--- config.mk ---
export PLATFORM = asap7
export DESIGN_NAME = instruction_fetch
export DESIGN_NICKNAME = d
export VERILOG_FILES = /design/src/rtl/instruction_fetch.sv
export SDC_FILE = /design/constraint.sdc
export NUM_CORES = 1
export LEC_CHECK = 0
export BUFFER_PORTS_ARGS = -buffer_cell BUFx2_ASAP7_75t_R
export CORE_UTILIZATION = 35
export CORNER = TC
export DETAILED_ROUTE_END_ITERATION = 10
export PLACE_DENSITY_LB_ADDON = 0.3
export REMOVE_ABC_BUFFERS = 1
export SYNTH_ARGS = -nofsm -noshare
export SYNTH_HDL_FRONTEND = slang
export SYNTH_SLANG_ARGS = --single-unit
export TNS_END_PERCENT = 5
--- constraint.sdc ---
# times in ps, capacitances in fF
create_clock -name clk -period 1090 [get_ports clk]
set_clock_uncertainty 5 [all_clocks]
set_input_delay 272.5 -clock clk [delete_from_list [all_inputs] [get_ports clk]]
set_output_delay 272.5 -clock clk [all_outputs]
set_load 10 [all_outputs]
--- src/rtl/instruction_fetch.sv ---
// instruction_fetch -- MIPS fetch stage.
// Holds the PC, fetches one instruction per issue over a req/ready handshake,
// presents opcode/funct to the control unit, resolves the next PC from the
// Branch/Jump/jump_reg controls and keeps a retired-instruction counter.
//
// Optional feature macro: IFETCH_MISALIGN_TRAP_EN
//   defined   : a misaligned next PC at the accepting edge traps into FAULT
//   undefined : next_pc[1:0] is forced to 2'b00 and fault stays 0
//
// state | meaning
// ------+--------------------------------------------------------------
// FETCH | request instruction at pc, wait for imem_ready
// ISSUE | instruction presented (instr_valid=1), wait for instr_accept
// FAULT | misaligned target trapped, everything held until reset
module instruction_fetch #(
    parameter logic [31:0] RESET_PC = 32'h0000_0000
) (
    input  logic        clk,
    input  logic        rst_n,
    output logic        imem_req,
    output logic [31:0] imem_addr,
    input  logic        imem_ready,
    input  logic [31:0] imem_rdata,
    output logic        instr_valid,
    input  logic        instr_accept,
    output logic [31:0] instr,
    output logic [5:0]  opcode,
    output logic [5:0]  funct,
    output logic [31:0] pc,
    output logic [31:0] pc_plus4,
    input  logic        Branch,
    input  logic        Jump,
    input  logic        branch_cond,
    input  logic [31:0] branch_offset,
    input  logic        jump_reg,
    input  logic [31:0] jr_target,
    output logic        fault,
    output logic [31:0] retired
);

    typedef enum logic [1:0] {
        FETCH = 2'd0,
        ISSUE = 2'd1,
        FAULT = 2'd2
    } state_t;

    state_t      state;
    logic [31:0] branch_target;
    logic [31:0] next_pc_raw;
    logic [31:0] next_pc;
    logic        misaligned;

    assign imem_addr     = pc;
    assign pc_plus4      = pc + 32'd4;
    assign opcode        = instr[31:26];
    assign funct         = instr[5:0];
    assign branch_target = pc_plus4 + (branch_offset << 2);

    // next-PC selection: Jump beats jump_reg beats taken branch beats fall-through
    always_comb begin
        next_pc_raw = pc_plus4;
        if (Jump)
            next_pc_raw = {pc_plus4[31:28], instr[25:0], 2'b00};
        else if (jump_reg)
            next_pc_raw = jr_target;
        else if (Branch && branch_cond)
            next_pc_raw = branch_target;
    end

`ifdef IFETCH_MISALIGN_TRAP_EN
    assign next_pc    = next_pc_raw;
    assign misaligned = |next_pc_raw[1:0];
`else
    // low bits are dropped so the fetch address is always word aligned
    assign next_pc    = next_pc_raw & ~32'h0000_0003;
    assign misaligned = 1'b0;
`endif

    // fetch/issue sequencer with registered handshake outputs
    always_ff @(posedge clk or negedge rst_n) begin
        if (!rst_n) begin
            state       <= FETCH;
            pc          <= RESET_PC;
            instr       <= 32'h0;
            retired     <= 32'h0;
            imem_req    <= 1'b0;
            instr_valid <= 1'b0;
            fault       <= 1'b0;
        end else begin
            case (state)
                FETCH: begin
                    // first cycle out of reset raises the request; afterwards
                    // the request is already up when we arrive here
                    if (!imem_req) begin
                        imem_req <= 1'b1;
                    end else if (imem_ready) begin
                        instr       <= imem_rdata;
                        imem_req    <= 1'b0;
                        instr_valid <= 1'b1;
                        state       <= ISSUE;
                    end
                end
                ISSUE: begin
                    if (instr_accept) begin
                        pc          <= next_pc;
                        retired     <= retired + 32'd1;
                        instr_valid <= 1'b0;
                        if (misaligned) begin
                            fault <= 1'b1;
                            state <= FAULT;
                        end else begin
                            imem_req <= 1'b1;
                            state    <= FETCH;
                        end
                    end
                end
                FAULT: begin
                    fault       <= 1'b1;
                    imem_req    <= 1'b0;
                    instr_valid <= 1'b0;
                end
                default: begin
                    state <= FETCH;
                end
            endcase
        end
    end

endmodule

--- asap7_excerpts/config.mk ---
# Some lines of asap7/config.mk
# The design's config.mk overrides what is set with ?=.
export DONT_USE_CELLS          = *x1p*_ASAP7* *xp*_ASAP7*
export DONT_USE_CELLS          += SDF* ICG*
export IO_PLACER_H             ?= M4
export IO_PLACER_V             ?= M5
export MIN_ROUTING_LAYER       ?= M2
export MIN_CLK_ROUTING_LAYER   ?= M4
export MAX_ROUTING_LAYER       ?= M7
--- asap7_excerpts/tech.lef ---
# Some lines of asap7/lef/asap7_tech_1x_201209.lef
LAYER M2
  TYPE ROUTING ;
  DIRECTION HORIZONTAL ;
  WIDTH 0.018 ;
  PITCH 0.045 0.036 ;
END M2
LAYER M3
  TYPE ROUTING ;
  DIRECTION VERTICAL ;
  PITCH 0.036 ;
  WIDTH 0.018 ;
END M3
LAYER M4
  TYPE ROUTING ;
  DIRECTION HORIZONTAL ;
  PITCH 0.048 ;
  WIDTH 0.024 ;
END M4
LAYER M5
  TYPE ROUTING ;
  DIRECTION VERTICAL ;
  PITCH 0.048 ;
  WIDTH 0.024 ;
END M5
LAYER M6
  TYPE ROUTING ;
  DIRECTION HORIZONTAL ;
  PITCH 0.064 ;
  WIDTH 0.032 ;
END M6
LAYER M7
  TYPE ROUTING ;
  DIRECTION VERTICAL ;
  PITCH 0.064 ;
  WIDTH 0.032 ;
  TYPE ROUTING ;
  DIRECTION VERTICAL ;
END M7
# Some lines of asap7/lef/asap7sc7p5t_28_R_1x_220121a.lef
SITE asap7sc7p5t
  CLASS CORE ;
  SIZE 0.054 BY 0.270 ;
END asap7sc7p5t
--- asap7_excerpts/setRC.tcl ---
# Some lines of asap7/setRC.tcl
# kohm/um and fF/um, for estimates until the routed wires are extracted.
set_layer_rc -layer M2 -resistance 4.62311E-02 -capacitance 1.84542E-01
set_layer_rc -layer M3 -resistance 3.63251E-02 -capacitance 1.53955E-01
set_layer_rc -layer M4 -resistance 2.03083E-02 -capacitance 1.89434E-01
set_layer_rc -layer M5 -resistance 1.93005E-02 -capacitance 1.71593E-01
set_layer_rc -layer M6 -resistance 1.18619E-02 -capacitance 1.76146E-01
set_layer_rc -layer M7 -resistance 1.25311E-02 -capacitance 1.47030E-01
set_wire_rc -signal -resistance 3.23151E-02 -capacitance 1.73323E-01
set_wire_rc -clock -resistance 5.13971E-02 -capacitance 1.44549E-01
--- asap7_excerpts/cells.lib ---
/* Excerpt of the cell library that the flow read, with its values unchanged. Cells: for some kinds
   of gate, the type with the most instances after synthesis of the first run. Some cells of the
   worst setup path after synthesis of the first run are included. Delay tables are given for some
   arcs of that path, cut to the rows and columns near its slews and loads. Of an arc's conditions,
   only those that set its delay on the path are kept. Units and nominal conditions, the same in
   each file, are given once. Everything else is left out. */
/* asap7/lib/NLDM/asap7sc7p5t_AO_RVT_TT_nldm_211120.lib.gz */
library (asap7sc7p5t_AO_RVT_TT_nldm_211120) {
  delay_model : table_lookup;
  capacitive_load_unit (1,ff);
  leakage_power_unit : "1pW";
  time_unit : "1ps";
  voltage_unit : "1V";
  input_threshold_pct_fall : 50;
  input_threshold_pct_rise : 50;
  nom_temperature : 25;
  nom_voltage : 0.7;
  output_threshold_pct_fall : 50;
  output_threshold_pct_rise : 50;
  slew_lower_threshold_pct_fall : 10;
  slew_lower_threshold_pct_rise : 10;
  slew_upper_threshold_pct_fall : 90;
  slew_upper_threshold_pct_rise : 90;
  operating_conditions (PVT_0P7V_25C) {
    process : 1;
    temperature : 25;
    voltage : 0.7;
  }
  cell (AO21x1_ASAP7_75t_R) {
    area : 0.08748;
    leakage_power () {
      value : 121.333;
    }
    pin (Y) {
      direction : output;
      function : "(A1 * A2) + (B)";
    }
    pin (A1) {
      direction : input;
      capacitance : 0.556025;
    }
    pin (A2) {
      direction : input;
      capacitance : 0.57002;
    }
    pin (B) {
      direction : input;
      capacitance : 0.570737;
    }
  }
}
/* asap7/lib/NLDM/asap7sc7p5t_INVBUF_RVT_TT_nldm_220122.lib.gz */
library (asap7sc7p5t_INVBUF_RVT_TT_nldm_211120) {
  lu_table_template (delay_template_7x7_x1) {
    variable_1 : input_net_transition;
    variable_2 : total_output_net_capacitance;
  }
  cell (BUFx2_ASAP7_75t_R) {
    area : 0.0729;
    leakage_power () {
      value : 136.426;
    }
    pin (Y) {
      direction : output;
      function : "A";
    }
    pin (A) {
      direction : input;
      capacitance : 0.534279;
    }
  }
  cell (BUFx3_ASAP7_75t_R) {
    area : 0.08748;
    pin (Y) {
      direction : output;
      function : "A";
      timing () {
        related_pin : "A";
        timing_sense : positive_unate;
        timing_type : combinational;
        cell_rise (delay_template_7x7_x1) {
          index_1 ("5, 10");
          index_2 ("2.88, 5.76, 11.52");
          values ( \
            "17.743, 21.9643, 29.8402", \
            "19.5031, 23.7218, 31.6066" \
          );
        }
        cell_fall (delay_template_7x7_x1) {
          index_1 ("10, 20");
          index_2 ("2.88, 5.76, 11.52");
          values ( \
            "20.5664, 24.3236, 30.9962", \
            "24.2364, 27.9728, 34.4761" \
          );
        }
      }
    }
    pin (A) {
      direction : input;
      capacitance : 0.62959;
    }
  }
  cell (INVx1_ASAP7_75t_R) {
    area : 0.04374;
    leakage_power () {
      value : 51.1588;
    }
    pin (Y) {
      direction : output;
      function : "!A";
    }
    pin (A) {
      direction : input;
      capacitance : 0.619928;
    }
  }
}
/* asap7/lib/NLDM/asap7sc7p5t_SEQ_RVT_TT_nldm_220123.lib */
library (asap7sc7p5t_SEQ_RVT_TT_nldm_220123) {
  cell (DFFASRHQNx1_ASAP7_75t_R) {
    area : 0.37908;
    leakage_power () {
      value : 288.555;
    }
    pin (QN) {
      direction : output;
      function : "IQN";
    }
    pin (CLK) {
      direction : input;
      capacitance : 0.462899;
    }
    pin (D) {
      direction : input;
      capacitance : 0.561679;
    }
    pin (RESETN) {
      direction : input;
      capacitance : 0.73979;
    }
    pin (SETN) {
      direction : input;
      capacitance : 1.07945;
    }
    ff (IQN,IQNN) {
      clear : "!SETN";
      clocked_on : "CLK";
      next_state : "!D";
      preset : "!RESETN";
    }
  }
}
/* asap7/lib/NLDM/asap7sc7p5t_SIMPLE_RVT_TT_nldm_211120.lib.gz */
library (asap7sc7p5t_SIMPLE_RVT_TT_nldm_211120) {
  lu_table_template (delay_template_7x7_x1) {
    variable_1 : input_net_transition;
    variable_2 : total_output_net_capacitance;
  }
  cell (AND2x2_ASAP7_75t_R) {
    area : 0.08748;
    leakage_power () {
      value : 149.786;
    }
    pin (Y) {
      direction : output;
      function : "(A * B)";
    }
    pin (A) {
      direction : input;
      capacitance : 0.483326;
    }
    pin (B) {
      direction : input;
      capacitance : 0.526322;
    }
  }
  cell (NAND2x1_ASAP7_75t_R) {
    area : 0.08748;
    pin (Y) {
      direction : output;
      function : "(!A) + (!B)";
      timing () {
        related_pin : "B";
        timing_sense : negative_unate;
        timing_type : combinational;
        cell_fall (delay_template_7x7_x1) {
          index_1 ("20, 40");
          index_2 ("1.44, 2.88");
          values ( \
            "13.1088, 17.7457", \
            "16.8992, 23.1671" \
          );
        }
      }
    }
    pin (A) {
      direction : input;
      capacitance : 0.990183;
    }
    pin (B) {
      direction : input;
      capacitance : 0.990331;
    }
  }
  cell (OR3x1_ASAP7_75t_R) {
    area : 0.08748;
    pin (Y) {
      direction : output;
      function : "(A) + (B) + (C)";
      timing () {
        related_pin : "C";
        timing_sense : positive_unate;
        timing_type : combinational;
        cell_fall (delay_template_7x7_x1) {
          index_1 ("20, 40");
          index_2 ("0.72, 1.44, 2.88, 5.76");
          values ( \
            "31.1625, 34.7543, 40.6799, 50.9759", \
            "34.8504, 38.4776, 44.4442, 54.7112" \
          );
        }
      }
    }
    pin (A) {
      direction : input;
      capacitance : 0.591509;
    }
    pin (B) {
      direction : input;
      capacitance : 0.553062;
    }
    pin (C) {
      direction : input;
      capacitance : 0.553348;
    }
  }
  cell (XNOR2x1_ASAP7_75t_R) {
    area : 0.17496;
    pin (Y) {
      direction : output;
      function : "(A * B) + (!A * !B)";
      timing () {
        related_pin : "B";
        timing_sense : negative_unate;
        timing_type : combinational;
        when : "!A";
        cell_rise (delay_template_7x7_x1) {
          index_1 ("10, 20");
          index_2 ("0.72, 1.44, 2.88");
          values ( \
            "11.5028, 14.4283, 20.1253", \
            "13.9732, 17.0987, 22.7931" \
          );
        }
      }
    }
    pin (A) {
      direction : input;
      capacitance : 1.51956;
    }
    pin (B) {
      direction : input;
      capacitance : 1.51635;
    }
  }
}
# [The excerpt's cells in the synthesized netlist of the first run]
[synth_cells_by_type] cell="INVx1" n=134 total_area_um2=5.861
[synth_cells_by_type] cell="AO21x1" n=119 total_area_um2=10.410
[synth_cells_by_type] cell="BUFx2" n=115 total_area_um2=8.384
[synth_cells_by_type] cell="DFFASRHQNx1" n=96 total_area_um2=36.392
[synth_cells_by_type] cell="AND2x2" n=92 total_area_um2=8.048
[synth_cells_by_type] cell="OR3x1" n=54 total_area_um2=4.724
[synth_cells_by_type] cell="NAND2x1" n=47 total_area_um2=4.112
[synth_cells_by_type] cell="BUFx3" n=2 total_area_um2=0.175
[synth_cells_by_type] cell="XNOR2x1" n=1 total_area_um2=0.175
[synth_cells_by_type] cell="other types (31)" n=459 total_area_um2=58.058
[synth_cells_by_type] cell="all cells" n=1119 total_area_um2=136.338

# [Slew, load and delay along the worst setup path after synthesis of the first run]
# OpenSTA, ideal clock, no wires.
[synth_launch] path_kind="input port to flip-flop" port_arrival_ps=272.5
[synth_arcs] cell="BUFx3" arc="A -> Y" edges="rise -> rise" in_slew_ps=0.0 load_fF=5.82 cell_delay_ps=20.3
[synth_arcs] cell="NAND2x1" arc="B -> Y" edges="rise -> fall" in_slew_ps=21.2 load_fF=2.72 cell_delay_ps=17.5
[synth_arcs] cell="OR4x1" arc="D -> Y" edges="fall -> fall" in_slew_ps=25.3 load_fF=2.85 cell_delay_ps=51.0
[synth_arcs] cell="OR5x1" arc="E -> Y" edges="fall -> fall" in_slew_ps=28.7 load_fF=2.81 cell_delay_ps=61.3
[synth_arcs] cell="OR3x1" arc="C -> Y" edges="fall -> fall" in_slew_ps=31.2 load_fF=3.32 cell_delay_ps=44.3
[synth_arcs] cell="OR5x1" arc="E -> Y" edges="fall -> fall" in_slew_ps=29.2 load_fF=2.34 cell_delay_ps=59.0
[synth_arcs] cell="OR3x1" arc="C -> Y" edges="fall -> fall" in_slew_ps=28.0 load_fF=3.38 cell_delay_ps=44.0
[synth_arcs] cell="OR4x1" arc="D -> Y" edges="fall -> fall" in_slew_ps=29.6 load_fF=2.81 cell_delay_ps=51.5
[synth_arcs] cell="OR3x1" arc="C -> Y" edges="fall -> fall" in_slew_ps=28.5 load_fF=0.63 cell_delay_ps=32.3
[synth_arcs] cell="BUFx3" arc="A -> Y" edges="fall -> fall" in_slew_ps=12.0 load_fF=5.13 cell_delay_ps=24.2
[synth_arcs] cell="OR4x1" arc="D -> Y" edges="fall -> fall" in_slew_ps=16.1 load_fF=1.38 cell_delay_ps=42.6
[synth_arcs] cell="OR4x1" arc="C -> Y" edges="fall -> fall" in_slew_ps=19.1 load_fF=1.52 cell_delay_ps=43.3
[synth_arcs] cell="XNOR2x1" arc="B -> Y" edges="fall -> rise" in_slew_ps=19.8 load_fF=0.56 cell_delay_ps=13.2
[synth_path_end] arrival_time_ps=777.0 t_required_ps=1058.8 path_slack_ps=281.8

==> results of run 1 <==
[kinds of logic (layout without fill, tap and decap cells)]
logic type,count (synthesis),in the layout,synth area share (%)
and+or+nand+nor,350,350,24.1
AOI/OAI and AO/OA,303,303,25.1
buffers and inverters,252,425,10.6
xor gates and xnor gates,100,100,11.8
DFF,96,96,26.7
adders and majority gates,16,16,1.65
other,2,103,0.0642
[Yosys cell counts, drive strengths merged]
| master | count |
|---|---|
| XNOR2 | 89 |
| OR3 | 54 |
| MAJ | 14 |
| AOI221 | 3 |
| OA211 | 33 |
| OR5 | 14 |
| AO22 | 4 |
| TIEHI | 1 |
| FA | 2 |
| XOR2 | 11 |
| AOI211 | 6 |
| AND5 | 4 |
| TIELO | 1 |
| OR2 | 21 |
| OAI21 | 26 |
| BUF | 117 |
| OR4 | 25 |
| AO21 | 119 |
| OA21 | 43 |
| OAI22 | 2 |
| AOI22 | 5 |
| NOR3 | 11 |
| AND3 | 43 |
| AO31 | 2 |
| AND2 | 92 |
| AO221 | 17 |
| AND4 | 5 |
| INV | 135 |
| AO211 | 5 |
| DFFASRHQN | 96 |
| NAND3 | 7 |
| OA31 | 7 |
| NAND2 | 47 |
| OA22 | 1 |
| AO32 | 12 |
| AOI21 | 18 |
| NOR2 | 27 |
[cell usage in the layout, fill, tap and decap left out, types with 11 or more instances in the layout]
cell type | synthesis | final
BUFx2 | 115 | 266
INVx1 | 134 | 134
AO21x1 | 119 | 119
DFFASRHQNx1 | 96 | 96
TIEHIx1 | 1 | 96
AND2x2 | 92 | 92
XNOR2x2 | 88 | 88
OR3x1 | 54 | 54
NAND2x1 | 47 | 47
AND3x1 | 43 | 43
OA21x2 | 43 | 43
OA211x2 | 33 | 33
NOR2x1 | 27 | 27
OAI21x1 | 26 | 26
OR4x1 | 25 | 25
OR2x2 | 21 | 21
AOI21x1 | 18 | 18
AO221x1 | 17 | 17
OR5x1 | 14 | 14
MAJx2 | 14 | 14
AO32x1 | 12 | 12
NOR3x1 | 11 | 11
XOR2x2 | 11 | 11
[through the flow]
| step | setup WS, ps | total power, W |
|---|---|---|
| final | 245 | 0.00111 |
| after global routing | 226 | 0.00115 |
| after CTS | 244 | 0.00112 |
| after detailed placement | 241 | 0.00105 |
| after global placement | 243 | 0.00105 |
| after floorplan | 250 | 0.000891 |
[final timing paths]
check                             start             to  slack [ps]  cells past startpoint
max                        imem_addr[2]   pc_plus4[31]         245                      8
min                         retired[31]    retired[31]          62                      2
min reg2reg                 retired[31]    retired[31]          62                      2
max in group asynchronous         rst_n  imem_addr[26]         719                      2
max reg2reg                imem_addr[2]  imem_addr[29]         386                     12
min in group asynchronous         rst_n     retired[7]         201                      1
[report_power, final]
part           switching [W]  internal (W)
sequential         0.0000507      0.000149
combinational       0.000552      0.000295
clock              0.0000405     0.0000273
total               0.000644      0.000471
[worst max-delay path, delay by kind of cell (launching register included)]
kind / cells / cell delay, ps
xor+xnor: 1 / 41
buf+inv: 2 / 76
flops: 1 / 104
simple gates: 5 / 246
[area by class of cell]
class / instances / area (um2) / share of cell area [%]
Multi-Input combinational cell: 769 / 85.4 / 53.9
Sequential cell: 96 / 36.4 / 23.0
Tie cell: 103 / 4.51 / 2.84
Inverter: 135 / 5.93 / 3.75
Clock inverter: 4 / 0.423 / 0.267
Timing Repair Buffer: 274 / 20.1 / 12.7
Clock buffer: 12 / 1.47 / 0.930
Tap cell: 144 / 4.20 / 2.65
[metal layers]
layer	wire (um)	share of wire, %
M6	0	0
M7	0	0
M3	1830	46
M5	173	4.4
M4	464	12
M2	1480	38
[flip-flops by register name, summed over array words and instances (netlist names)]
| register | count |
|---|---|
| imem_addr | 30 |
| imem_req | 1 |
| instr | 32 |
| instr_valid | 1 |
| retired | 32 |
==> impl_metrics.tcl, run 1 <==
set metrics [dict create \
    clk_path_buf_depth 2 \
    vias 11502 \
    ys_seq_area_share_pct 26.7 \
    grt_use_total_pct 9.77 \
    ant_nets 0 \
    dp.cells 1521 \
    initial_core_util_pct 35.6 \
    numClockSinks 96 \
    synth.area.top_cells "DFFASRHQNx1, XNOR2x2, AO21x1" \
    end_kind "output port" \
    p_per_area_nw_per_um2 7040 \
    overflow 0 \
    place.port_buffers 267 \
    top_usage_layer "M2" \
    final_nets 1494 \
    cts_hold_buf 0 \
    postPlaceCellArea_um2 156 \
    postCtsSetupBuffers 0 \
    syn_inst 1119 \
    grt_util_m2_pct 21.5 \
    clockRootBuffer "BUFx4" \
    grt_max_degree 57 \
    yosysTopAreaCell "DFFASRHQNx1" \
    htree_num_levels 3 \
    cp.required_ps 813 \
    status "completed" \
    design_area_um2 158 \
    drc 0 \
    dieArea_um2 472 \
    cts_tree "built" \
    m3_usage_pct 18.8 \
    cpPeakStageDelay_ps 104 \
    setup_viol 0 \
    path_class "register to output port" \
    routed_wirelength_um 3940 \
    gp_congestion 0.595 \
    cts_buffers 9 \
    rows 72 \
    dieHeight_um 21.7 \
    ctsResizeCount 0 \
    p_leak_nw 115 \
    setup-tns-final_ps 0 \
    core_um2 383 \
    die_x_um 21.7 \
    yosys.cell_types.count 40 \
    final.period_utilization_pct 77.5 \
    hpwl_um 2990 \
    max_freq_mhz 1180 \
    rsz0062_at_grt "false" \
    startpoint_type "register" \
    synth_top_area_share_pct 26.7 \
    crit_slowest_cell "DFFASRHQNx1" \
    drv_slew 0 \
    fill_cells 2028 \
    cp_cell_sequence "OR4x1 > OR3x1 > BUFx3 > OR3x1 > OR2x2 > NOR2x1 > XNOR2x2 > BUFx2" \
    crit_path_max_fanout 30 \
    num_antenna_cells 0 \
    drt-initial-drc-count 184 \
    use_m4_pct 4.34 \
    worstMarginPinSlew_ps 208 \
    synth.avg_cell_area_um2 0.122 \
    ys_seq_elements 96 \
    synth_warnings 1 \
    firstDrtPassIters 4 \
    clk_latency_ps 73 \
    grt_pass1_vias 10385 \
    io-pin-count 279 \
    final_hold_viol_count 0 \
    syn_to_final_growth_pct 16.2 \
    avgRoutedWirePerCell_um 2.57 \
    drive_gt1_share_pct 43.6 \
    crit_arrival_ps 568 \
    cap_violations 0 \
    vias_per_cell 7.48 \
    relSlewSlack_pct 34.9 \
    stdcell_count 1537 \
    crit_top_cell "OR3x1" \
    final_util_pct 41.3 \
    max-vdd-ir-drop_mv 1.99 \
    min_path_type "register to register" \
    clkSlewWorstSetupHoldPaths_ps 32 \
    period_minus_slack_ps 845 \
    hold-worst-slack_ps 61.9 \
    syn_area_um2 136 \
    grt_first_pass_wirelength_um 5780 \
]
Note: power is estimated with default switching activity, not from simulation.
==> run 2, diff against run 1 <==
==> constraint.sdc (replaced) <==
# times in ps, capacitances in fF
create_clock -name clk -period 832 [get_ports clk]
set_clock_uncertainty 5 [all_clocks]
set_input_delay 208 -clock clk [delete_from_list [all_inputs] [get_ports clk]]
set_output_delay 208 -clock clk [all_outputs]
set_load 10 [all_outputs]
==> impl_metrics.tcl, run 2 (synthesis gave the netlist of run 1 again) <==
set metrics [dict create \
    die_x_um 21.7 \
    p_per_area_nw_per_um2 9210 \
    avgRoutedWirePerCell_um 2.59 \
    ant_nets 0 \
    ctsResizeCount 0 \
    cap_violations 0 \
    postCtsSetupBuffers 0 \
    overflow 0 \
    path_class "register to output port" \
    wl_m2_um 1480 \
    io-pin-count 279 \
    drt-initial-drc-count 273 \
    seqCellArea_um2 36.4 \
    max-vdd-ir-drop_mv 2.50 \
    crit_arrival_ps 550 \
    final_common_cell "BUFx2" \
    fill_cells 2016 \
    syn_to_final_growth_pct 16.1 \
    final_cell_mix "BUFx2, INVx1, AO21x1, DFFASRHQNx1, TIEHIx1" \
    final_util_pct 41.3 \
    multi_input_area_um2 85.4 \
    startpoint_type "register" \
    status "completed" \
    grt_max_degree 57 \
    grt_pass1_vias 10535 \
    hpwl_um 3030 \
    dieHeight_um 21.7 \
    vias 11577 \
    drv_slew 0 \
    clockRootBuffer "BUFx4" \
    drive_gt1_share_pct 43.7 \
    rsz0062_at_grt "false" \
    firstDrtPassIters 4 \
    clk_path_buf_depth 2 \
    p_leak_nw 115 \
    min_path_type "register to register" \
    htree_num_levels 3 \
    final_nets 1495 \
    num_antenna_cells 0 \
    max_freq_mhz 1310 \
    drc 0 \
    routed_wirelength_um 3980 \
    numClockSinks 96 \
    dieArea_um2 472 \
    cts_buffers 9 \
    vias_per_cell 7.53 \
    crit_path_max_fanout 21 \
    m4_length_um 472 \
    core_um2 383 \
    rows 72 \
    initial_core_util_pct 35.6 \
    clk_latency_ps 73 \
    clkSlewWorstSetupHoldPaths_ps 31 \
    end_kind "output port" \
    relSlewSlack_pct 25.2 \
    final_hold_viol_count 0 \
    gp_congestion 0.589 \
    hold-worst-slack_ps 60.7 \
    cp.required_ps 619 \
    grt_use_total_pct 9.94 \
    final.period_utilization_pct 91.8 \
    setup-tns-final_ps 0 \
    cts_hold_buf 0 \
    wl_m3_um 1850 \
    setup_viol 0 \
    grt_first_pass_wirelength_um 5860 \
    place.port_buffers 267 \
    cts_tree "built" \
    period_minus_slack_ps 763 \
    worstMarginPinSlew_ps 239 \
]
[run 2: changes by cell type in the layout (fill, tap and decap cells not counted), sizes merged]
cell / delta
INV: +1
[run 2: layer usage]
| layer | part of all wire [%] | up-vias | GRT usage, % |
|---|---|---|---|
| M1 | - | 4213 | - |
| M2 | 37 | 6409 | 21.9 |
| M3 | 46 | 786 | 19.3 |
| M4 | 12 | 165 | 4.30 |
| M5 | 4.3 | 2 | 3.27 |
| M6 | 0 | 2 | 0 |
| M7 | 0 | - | 0 |
[run 2: worst paths after layout]
check / endpoint / slack [ps] / from / depth (start not counted)
hold reg to reg: retired[31] / 61 / retired[31] / 2
setup / recovery: pc_plus4[23] / 69 / imem_addr[2] / 6
setup reg to reg: imem_addr[31] / 150 / imem_addr[2] / 13
min in group asynchronous: instr[5] / 141 / rst_n / 1
max in group asynchronous: imem_addr[25] / 498 / rst_n / 2
hold / removal: retired[31] / 61 / retired[31] / 2
[run 2: power by group]
group | switching, W | internal (W) | total [W]
combinational | 0.000726 | 0.000386 | 0.00111
sequential | 0.0000665 | 0.000196 | 0.000262
clock | 0.0000539 | 0.0000292 | 0.0000831
total | 0.000846 | 0.000611 | 0.00146
[run 2: area by class of cell]
type | instances | area share (%)
Tap cell | 144 | 2.65
Inverter | 135 | 3.75
Clock inverter | 5 | 0.304
Clock buffer | 11 | 0.755
Sequential cell | 96 | 23.0
Timing Repair Buffer | 275 | 12.8
Multi-Input combinational cell | 769 | 53.9
Tie cell | 103 | 2.85
[run 2: worst max-delay path, stage by stage, from the launching register on]
cell and delay [ps]:
DFFASRHQNx1 106, OR4x1 91, OR3x1 81, BUFx3 53
OR3x1 45, XNOR2x2 43, BUFx2 44
[run 2: stage by stage]
stage	std cells	total power (W)	setup slack (ps)	instance area [um2]
detailed placement	1522	0.00138	70.9	157
floorplan	1103	0.00117	56.9	132
CTS	1538	0.00146	65.2	158
finish	1538	0.00146	68.5	158
global placement	1522	0.00137	72.2	157
global route	1538	0.00150	47.9	158
